$ cat config.mk
export PLATFORM = ihp-sg13g2
export DESIGN_NAME = counter_arbiter
export DESIGN_NICKNAME = d
export VERILOG_FILES = /design/src/rtl/counter_arbiter.sv
export SDC_FILE = /design/constraint.sdc
export NUM_CORES = 1
export LEC_CHECK = 0
export ABC_AREA = 0
export BUFFER_PORTS_ARGS = -buffer_cell sg13g2_buf_2
export CORE_MARGIN = 18
export CORE_UTILIZATION = 40
export DETAILED_ROUTE_END_ITERATION = 10
export HOLD_SLACK_MARGIN = 0.15
export PLACE_DENSITY = 0.69
export SLEW_MARGIN = 20
export SYNTH_ARGS = -nofsm -noshare
export SYNTH_HDL_FRONTEND = slang
export SYNTH_SLANG_ARGS = --single-unit
$ cat constraint.sdc
create_clock -name clock -period 1.6 [get_ports clock]
set_input_delay 0.32 -clock clock [delete_from_list [all_inputs] [get_ports clock]]
set_output_delay 0.32 -clock clock [all_outputs]
set_load 0.05 [all_outputs]
$ cat src/rtl/counter_arbiter.sv
// counter_arbiter: round-robin arbiter sharing one up/down counter among N_REQ requesters
// Define COUNTER_ARB_SATURATE_EN to saturate at the ends instead of wrapping.
module counter_arbiter #(
  parameter int BITS  = 8,
  parameter int N_REQ = 4,
  localparam int IDW  = $clog2(N_REQ)
) (
  input  logic             clock,
  input  logic             reset,
  input  logic             i_clear,
  input  logic [N_REQ-1:0] i_req,
  input  logic [N_REQ-1:0] i_inc_dec,
  output logic [N_REQ-1:0] o_grant,
  output logic [IDW-1:0]   o_grant_id,
  output logic [BITS-1:0]  o_value,
  output logic             o_wrap
);
  logic [IDW-1:0]   ptr, win;
  logic [N_REQ-1:0] elig;
  logic             found, op, edge_hit;
  logic [BITS-1:0]  nxt;
  assign elig = i_req & ~o_grant;
  // Scanning offsets high-to-low leaves the nearest eligible index after ptr as the winner.
  always_comb begin
    found = 1'b0;
    win   = '0;
    for (int k = N_REQ - 1; k >= 0; k--) begin
      if (elig[(int'(ptr) + k) % N_REQ]) begin
        found = 1'b1;
        win   = IDW'((int'(ptr) + k) % N_REQ);
      end
    end
  end
  assign op       = i_inc_dec[win];
  assign edge_hit = op ? (o_value == '1) : (o_value == '0);
`ifdef COUNTER_ARB_SATURATE_EN
  assign nxt = edge_hit ? o_value : (op ? o_value + 1'b1 : o_value - 1'b1);
`else
  assign nxt = op ? o_value + 1'b1 : o_value - 1'b1;
`endif
  always_ff @(posedge clock) begin
    if (reset) begin
      o_value    <= '0;
      o_grant    <= '0;
      o_grant_id <= '0;
      o_wrap     <= 1'b0;
      ptr        <= '0;
    end else if (i_clear) begin
      o_value <= '0;
      o_grant <= '0;
      o_wrap  <= 1'b0;
    end else if (found) begin
      o_value    <= nxt;
      o_grant    <= N_REQ'(1) << win;
      o_grant_id <= win;
      o_wrap     <= edge_hit;
      ptr        <= (win == IDW'(N_REQ - 1)) ? '0 : win + 1'b1;
    end else begin
      o_grant <= '0;
      o_wrap  <= 1'b0;
    end
  end
endmodule

=== Word-level counts from Yosys, hierarchy flattened ===
Cells that the tools add are included.

* Register bits: 17
* Input port bits: 11
* Word-level logic and storage cells: 57

* Add/subtract/negate cells: 6
* Order comparisons: 5
* Eq/ne operators: 2
* Shift operators: 1
* Muxes and demuxes: 24
* Bitwise operators: 7
* Reduce and logical (&&, ||, !) cells: 7

{| class="wikitable"
|+ Operators with widths
! cell !! number
|-
| 1-bit 2-to-1 mux || 13
|-
| 3-bit by 4-bit less-than comparator with 1-bit output, second input constant || 3
|-
| 1-bit binary-select mux with 2-bit select || 5
|-
| 2-bit 2-to-1 mux || 5
|-
| 8-bit by 1-bit adder with 8-bit output, second input constant || 1
|-
| 8-bit == test, second input constant || 1
|-
| 8-bit zero test || 1
|-
| 8-bit 2-to-1 mux || 1
|-
| 2-bit OR reduction || 4
|-
| 8-bit by 1-bit subtractor with 8-bit output, second input constant || 1
|-
| 2-bit by 3-bit less-than comparator with 1-bit output, second input constant || 2
|-
| 2-bit by 1-bit adder with 2-bit output, second input constant || 2
|-
| 2-bit adder, second input constant || 2
|-
| 4-bit bitwise AND || 1
|-
| 4-bit inverter || 1
|-
| 1-bit by 2-bit left shift with 4-bit output, first input constant || 1
|-
| 1-bit bitwise AND, first input constant || 3
|-
| 3-bit OR reduction || 1
|-
| 2-bit == test, second input constant || 1
|-
| 1-bit inverter || 2
|-
| 2-bit AND reduction || 1
|}

=== Logic depth before layout (Yosys ltp) ===
Gate-level depths: netlist of run 1.

* Depth in word-level cells: 13
* Depth in mapped cells: 8
* Depth with buffers taken out: 6

=== Least setup slack after synthesis of run 1 ===
No wires, ideal clock.

* Path kind: register -> register
* From: reg o_grant[2]
* To: reg o_wrap
* Data arrival time: 1574 ps
* Required time: 1476 ps
* Slack: -97 ps
* Stages on the path, launching flop included: 8
* Buffers on the path: 1
* Cells stage by stage: dfrbpq_1 nor2b_2 mux2_1 a221oi_1 mux4_1 buf_8 or4_2 a21oi_1

* Cells in the longest elaborated chain, start to end: 12

{| class="wikitable"
|+ RTL lines
! element !! RTL line !! text
|-
| start, declared || 13 || <nowiki>output logic [N_REQ-1:0] o_grant,</nowiki>
|-
| start signal, assigned || 54 || <nowiki>o_grant <= N_REQ'(1) << win;</nowiki>
|-
| 4-bit inverter (*) || 22 || <nowiki>assign elig = i_req & ~o_grant;</nowiki>
|-
| 4-bit bitwise AND (*) || 22 ||
|-
| 1-bit binary-select mux with 2-bit select || 28 || <nowiki>if (elig[(int'(ptr) + k) % N_REQ]) begin</nowiki>
|-
| 1-bit 2-to-1 mux (not written as such) (2 in series) || 28 ||
|-
| 2-bit 2-to-1 mux (4 in series) || 28 ||
|-
| 1-bit binary-select mux with 2-bit select || 34 || <nowiki>assign op = i_inc_dec[win];</nowiki>
|-
| 1-bit 2-to-1 mux (not written as such) || 34 ||
|-
| 1-bit 2-to-1 mux || 35 || <nowiki>assign edge_hit = op ? (o_value == '1) : (o_value == '0);</nowiki>
|-
| end signal, assigned || 56 || <nowiki>o_wrap <= edge_hit;</nowiki>
|-
| end, declared || 16 || <nowiki>output logic o_wrap</nowiki>
|}

Every way passes the cells marked *; elsewhere a longest branch is shown, timed or not. The select of a mux whose other input is x is not followed.
A chain may end at the register's enable or synchronous reset.

=== Final worst setup path of run 1 ===
* From: reg ptr[1]
* To: reg o_value[7]

* Cells in the longest elaborated chain, start to end: 11

{| class="wikitable"
|+ RTL lines
! element !! RTL line !! text
|-
| start, declared || 18 || <nowiki>logic [IDW-1:0] ptr, win;</nowiki>
|-
| start signal, assigned || 57 || <nowiki>ptr <= (win == IDW'(N_REQ - 1)) ? '0 : win + 1'b1;</nowiki>
|-
| 2-bit adder || 28, 30 ||
|-
| 1-bit binary-select mux with 2-bit select || 28 ||
|-
| 1-bit 2-to-1 mux (not written as such) (2 in series) || 28 ||
|-
| 2-bit 2-to-1 mux (4 in series) || 28 ||
|-
| 1-bit binary-select mux with 2-bit select || 34 ||
|-
| 1-bit 2-to-1 mux (not written as such) || 34 ||
|-
| 8-bit 2-to-1 mux || 39 || <nowiki>assign nxt = op ? o_value + 1'b1 : o_value - 1'b1;</nowiki>
|-
| end signal, assigned || 53 || <nowiki>o_value <= nxt;</nowiki>
|-
| end, declared || 15 || <nowiki>output logic [BITS-1:0] o_value,</nowiki>
|}

Several ways; a longest one is shown, not always the timed one. The select of a mux whose other input is x is not followed.

==> impl_metrics.tcl, run 1 <==
set metrics [dict create \
    ys_seq_area_frac 0.431 \
    min_from "reset" \
    grt_pass1_wl_um 6030 \
    synthTopCellsByArea "dfrbpq_1 (43%), mux2_1 (15%), nor2_1 (7.5%), and2_1 (4.7%), a21oi_1 (2.3%)" \
    drc 0 \
    drt_first_pass_iters 4 \
    clock_sinks 17 \
    rsz0062_at_grt "false" \
    relSlewSlack 0.876 \
    synth_common_cells "nor2_1 (20), dfrbpq_1 (17), mux2_1 (16)" \
    h-tree-depth 2 \
    portBuffers 25 \
    finClkSkew_ns 0.0121 \
    synth_cell_types 30 \
    fmax_mhz 675 \
    cap_viol_max_count 0 \
    fp.dieArea_mm2 0.0111 \
    track_usage 0.0499 \
    cp-startpoint "ptr[1]" \
    core_area_mm2 0.00470 \
    report.power.total_mw 1.14 \
    cp_data_required_time_ns 1.67 \
    slowest_delay_ns 0.26 \
    worst-slew-pin-transition_ns 0.310 \
    antenna_found_initial 0 \
    via_count 903 \
    syn_area_mm2 0.00193 \
    dp_hpwl_um 2760 \
    cts_buffers 5 \
    ant_nets 0 \
    grt_overflow 0 \
    area_delta_synth_final_pct 24.6 \
    vias_per_cell 5.19 \
    arrival_ns 1.55 \
    nets 184 \
    gp_congestion 0.502 \
    final_core_util 0.512 \
    synth_warnings 1 \
    synth_top_area_share 0.431 \
    die-width_um 106 \
    taps 0 \
    path_common_cell "mux2_1" \
    antenna_cells 0 \
    p_leak_nw 148 \
    fin_crit_sh 0.925 \
    timing.rr.start "ptr[1]" \
    final-setup-viol-count 0 \
    grt_max_degree 9 \
    grt_pass1_vias 961 \
    avgSynthCellArea_um2 16.7 \
    start_kind "flip-flop" \
    clkTransAtPathRegs_ns 0.07 \
    ys.flop_type "dfrbpq_1" \
    stdcell_area_mm2 0.00241 \
    cts_buffer_depth 2 \
    run_status "finished clean" \
    path_cells "inv_2 > mux2_1 > a221oi_1 > buf_2 > mux4_1 > buf_8 > mux2_1 > mux2_1" \
    yosysMostFrequentCell "nor2_1" \
    clockRootBuffer "buf_2" \
    place_area_mm2 0.00234 \
    crit_slowest_cell "mux4_1" \
    maxSlewViolCount 0 \
    num_rows 18 \
    critPathCaptureType "flip-flop" \
    power_density_mw_per_mm2 471 \
    drv_fanout 0 \
    synth_area_leader_cell "dfrbpq_1" \
    critical_path_class "flip-flop to flip-flop" \
    pin_count 26 \
    clk_latency_ns 0.19 \
    first_iter_violations 45 \
    wl_um 3490 \
    final-hold-violation-count 0 \
    start_util 0.411 \
    critPathMaxFanout 8 \
    fp.dieH_um 106 \
    synthCells 116 \
    max-vdd-ir-drop_mv 4.44 \
    ys_ff_latch 17 \
    fin_crit_ns 1.48 \
    cts_tree "done" \
    hp-class "input pin to flip-flop" \
    final_layout_size_suffix_gt1_frac 0.224 \
    wire_per_inst_um 20.1 \
]
[through the flow]
| stage | worst slack (ns) | cells | hold slack (ns) | TNS, ns |
|---|---|---|---|---|
| 2_1_floorplan | -0.0684 | 132 | 0.304 | -0.521 |
| 3_3_place_gp | -0.0417 | 165 | 0.300 | -0.250 |
| 3_5_place_dp | -0.0823 | 165 | 0.308 | -0.498 |
| 4_1_cts | 0.0551 | 173 | 0.269 | 0 |
| 5_1_grt | 0.0427 | 174 | 0.264 | 0 |
| 6_report | 0.119 | 174 | 0.278 | 0 |
[cells in the final DEF (no fill, tap or decap), drive strengths merged, types with 2 or more instances in the layout]
cell type,synthesis,routed
nor2b,5,5
nand4,2,2
nand2,6,6
nand3b,2,2
mux2,16,16
tiehi,1,17
or4,2,2
nor4,3,3
nor2,20,20
or2,2,2
dfrbpq,17,17
inv,4,7
and2,10,10
o21ai,3,3
a21oi,5,5
nor3,3,3
and3,3,3
buf,4,43
[cells by family after synthesis]
logic type | synth area share
other | 0.00375
xor gates and xnor gates | 0.00750
DFF | 0.431
and+or+nand+nor | 0.296
buffers and inverters | 0.0347
muxes | 0.170
AOI/OAI and AO/OA | 0.0572
[path summary, 6_finish.rpt]
path,endpoint,slack (ns),cells past startpoint
worst max-delay path,o_value[7],0.12,8
worst max register to register,o_value[7],0.12,8
worst min register to register,o_grant_id[1],0.32,2
worst min-delay path,ptr[1],0.28,2
[worst max-delay path: cells and delay by family, from the launching register on]
kind	cells	cell delay, ns
buffers and inverters	3	0.28
multiplexers	4	0.72
flip-flops	1	0.21
AO/OA/AOI/OAI	1	0.15
[where the power goes]
part | switching, mW | internal [mW]
clock network | 0.102 | 0.0678
logic | 0.159 | 0.157
registers | 0.0249 | 0.624
total | 0.286 | 0.849
[metal layers]
metal,GRT usage,up-vias,wire [um]
Metal5,0,-,0
Metal4,0,0,53
Metal2,0.133,375,1960
Metal3,0.0742,14,1480
Metal1,-,514,-
[timing repair]
action / in CTS / in global routing
resized for setup: 0 / 1
hold buffers: 0 / 0
endpoints found under the hold margin: 0 / 0
setup buffers: 0 / 1
endpoints found under the setup margin: 0 / 7
[area by class of cell]
class / instances / area [um2]
fill: 303 / 2290
multi-input combinational: 90 / 1030
sequential: 17 / 835
timing repair buffer: 38 / 339
tie: 17 / 123
clock buffer: 5 / 45.4
inverter: 4 / 23.6
clock inverter: 3 / 16.3
[sequential cells by signal (all words and copies together) (netlist names)]
signal,cells
ptr,2
o_grant_id,2
o_wrap,1
o_value,8
o_grant,4
Power figures use the tool's default switching activity.
==> inputs of run 2 (changes only) <==
CORE_UTILIZATION = 30   (was 40)
PLACE_DENSITY = 0.54   (was 0.69)
clock period = 1.8 ns   (was 1.6 ns; I/O delays follow)
==> impl_metrics.tcl, run 2 (synthesis results as in run 1) <==
set metrics [dict create \
    vias_per_cell 5.43 \
    min_from "o_grant_id[1]" \
    grt_pass1_vias 967 \
    final_layout_size_suffix_gt1_frac 0.213 \
    wire_per_inst_um 22.2 \
    fmax_mhz 630 \
    wl_um 3750 \
    clkTransAtPathRegs_ns 0.04 \
    cts_setup_buffers 0 \
    pin_count 26 \
    num_rows 21 \
    start_kind "input pin" \
    reg2regPathDepth 7 \
    cap_viol_max_count 0 \
    nets 179 \
    fin_setup_tns_ns 0 \
    fp.dieArea_mm2 0.0135 \
    ctsHoldBuffers 0 \
    p_comb_frac 0.264 \
    run_status "finished clean" \
    cp_data_required_time_ns 1.86 \
    fin_crit_sh 0.882 \
    grt_overflow 0 \
    report.power.total_mw 1.06 \
    antenna_found_initial 0 \
    timing.rr.start "ptr[1]" \
    fin_crit_ns 1.59 \
    largest-register "o_value" \
    clk_latency_ns 0.19 \
    relSlewSlack 0.862 \
    power_density_mw_per_mm2 442 \
    largest_reg_flops 8 \
    cts_buffer_depth 2 \
    portBuffers 25 \
    worst-slew-pin-transition_ns 0.346 \
    drv_fanout 0 \
    p_leak_nw 250 \
    max-vdd-ir-drop_mv 3.47 \
    final_cell_mix "buf_2 (25), nor2_1 (20), dfrbpq_1 (17), tiehi (17), mux2_1 (16)" \
    clockRootBuffer "buf_4" \
    grt_max_degree 9 \
    arrival_ns 1.65 \
    track_usage 0.0426 \
    power_frac_clock 0.189 \
    first_iter_violations 62 \
    area_delta_synth_final_pct 23.8 \
    drc 0 \
    final_common_cell "buf_2" \
    start_util 0.306 \
    h-tree-depth 2 \
    via_count 918 \
    finClkSkew_ns 0.00122 \
    p_sw_frac 0.245 \
    critPathCaptureType "flip-flop" \
    cp-startpoint "i_req[0]" \
    gp_congestion 0.479 \
    antenna_cells 0 \
    p_int_mw 0.800 \
    die-width_um 116 \
    fp.dieH_um 116 \
    clock_sinks 17 \
    hp-class "flip-flop to flip-flop" \
    grt_pass1_wl_um 6320 \
    final-hold-violation-count 0 \
    reg_top3 "o_value (8), o_grant (4)" \
    maxSlewViolCount 0 \
    ctsResizeCount 0 \
    holdPathStages 2 \
    power.switching_mw 0.259 \
    seqPwrFrac 0.547 \
    critical_path_class "input pin to flip-flop" \
    taps 0 \
    drt_first_pass_iters 4 \
    rsz0062_at_grt "false" \
    ant_nets 0 \
    cts_tree "done" \
    fillers 436 \
    cts_buffers 5 \
    final-setup-viol-count 0 \
    critPathMaxFanout 8 \
    core_area_mm2 0.00633 \
    final_core_util 0.379 \
    dp_hpwl_um 3020 \
]
[run 2: metal layers]
layer,share of wire,track usage,wire length [um],vias to the layer above
Metal2,0.57,0.111,2120,392
Metal4,0.019,0,73,2
Metal3,0.41,0.0655,1550,20
Metal1,-,-,-,504
Metal5,0.00080,0,3,-
[run 2: area by class of cell]
class / instances / area, um2 / share of cell area
clock buffers: 5 / 72.6 / 0.0303
clock inverters: 3 / 16.3 / 0.00682
inverters: 4 / 21.8 / 0.00909
multi-input cells: 90 / 1030 / 0.429
flip-flops and latches: 17 / 833 / 0.348
tie cells: 17 / 123 / 0.0515
repair buffers: 33 / 301 / 0.126
[run 2: metrics by stage]
step | worst slack (ns) | hold slack [ns] | instances | area, um2
detailed placement | 0.0162 | 0.309 | 161 | 2310
global placement | 0.0885 | 0.302 | 161 | 2310
CTS | 0.215 | 0.318 | 169 | 2400
floorplan | 0.0640 | 0.304 | 132 | 2050
finish | 0.212 | 0.315 | 169 | 2400
global route | 0.168 | 0.316 | 169 | 2400
[run 2: final timing paths]
path / slack, ns / endpoint
hold reg to reg: 0.31 / o_grant_id[1]
setup / recovery: 0.21 / o_wrap
setup reg to reg: 0.23 / o_wrap
hold / removal: 0.31 / o_grant_id[1]
[run 2: critical path, stage by stage]
cell	delay, ns
buf_2	0.06
nor2b_2	0.10
mux2_1	0.12
a221oi_1	0.26
mux4_1	0.34
buf_8	0.11
or4_2	0.22
a21oi_1	0.08
[run 2: power groups by stage]
stage | Clock, mW | Combinational, mW | Sequential, mW
floorplan | 0 | 0.173 | 0.627
global placement | 0 | 0.275 | 0.583
detailed placement | 0 | 0.281 | 0.585
CTS | 0.212 | 0.282 | 0.580
global route | 0.228 | 0.304 | 0.584
finish | 0.200 | 0.280 | 0.579
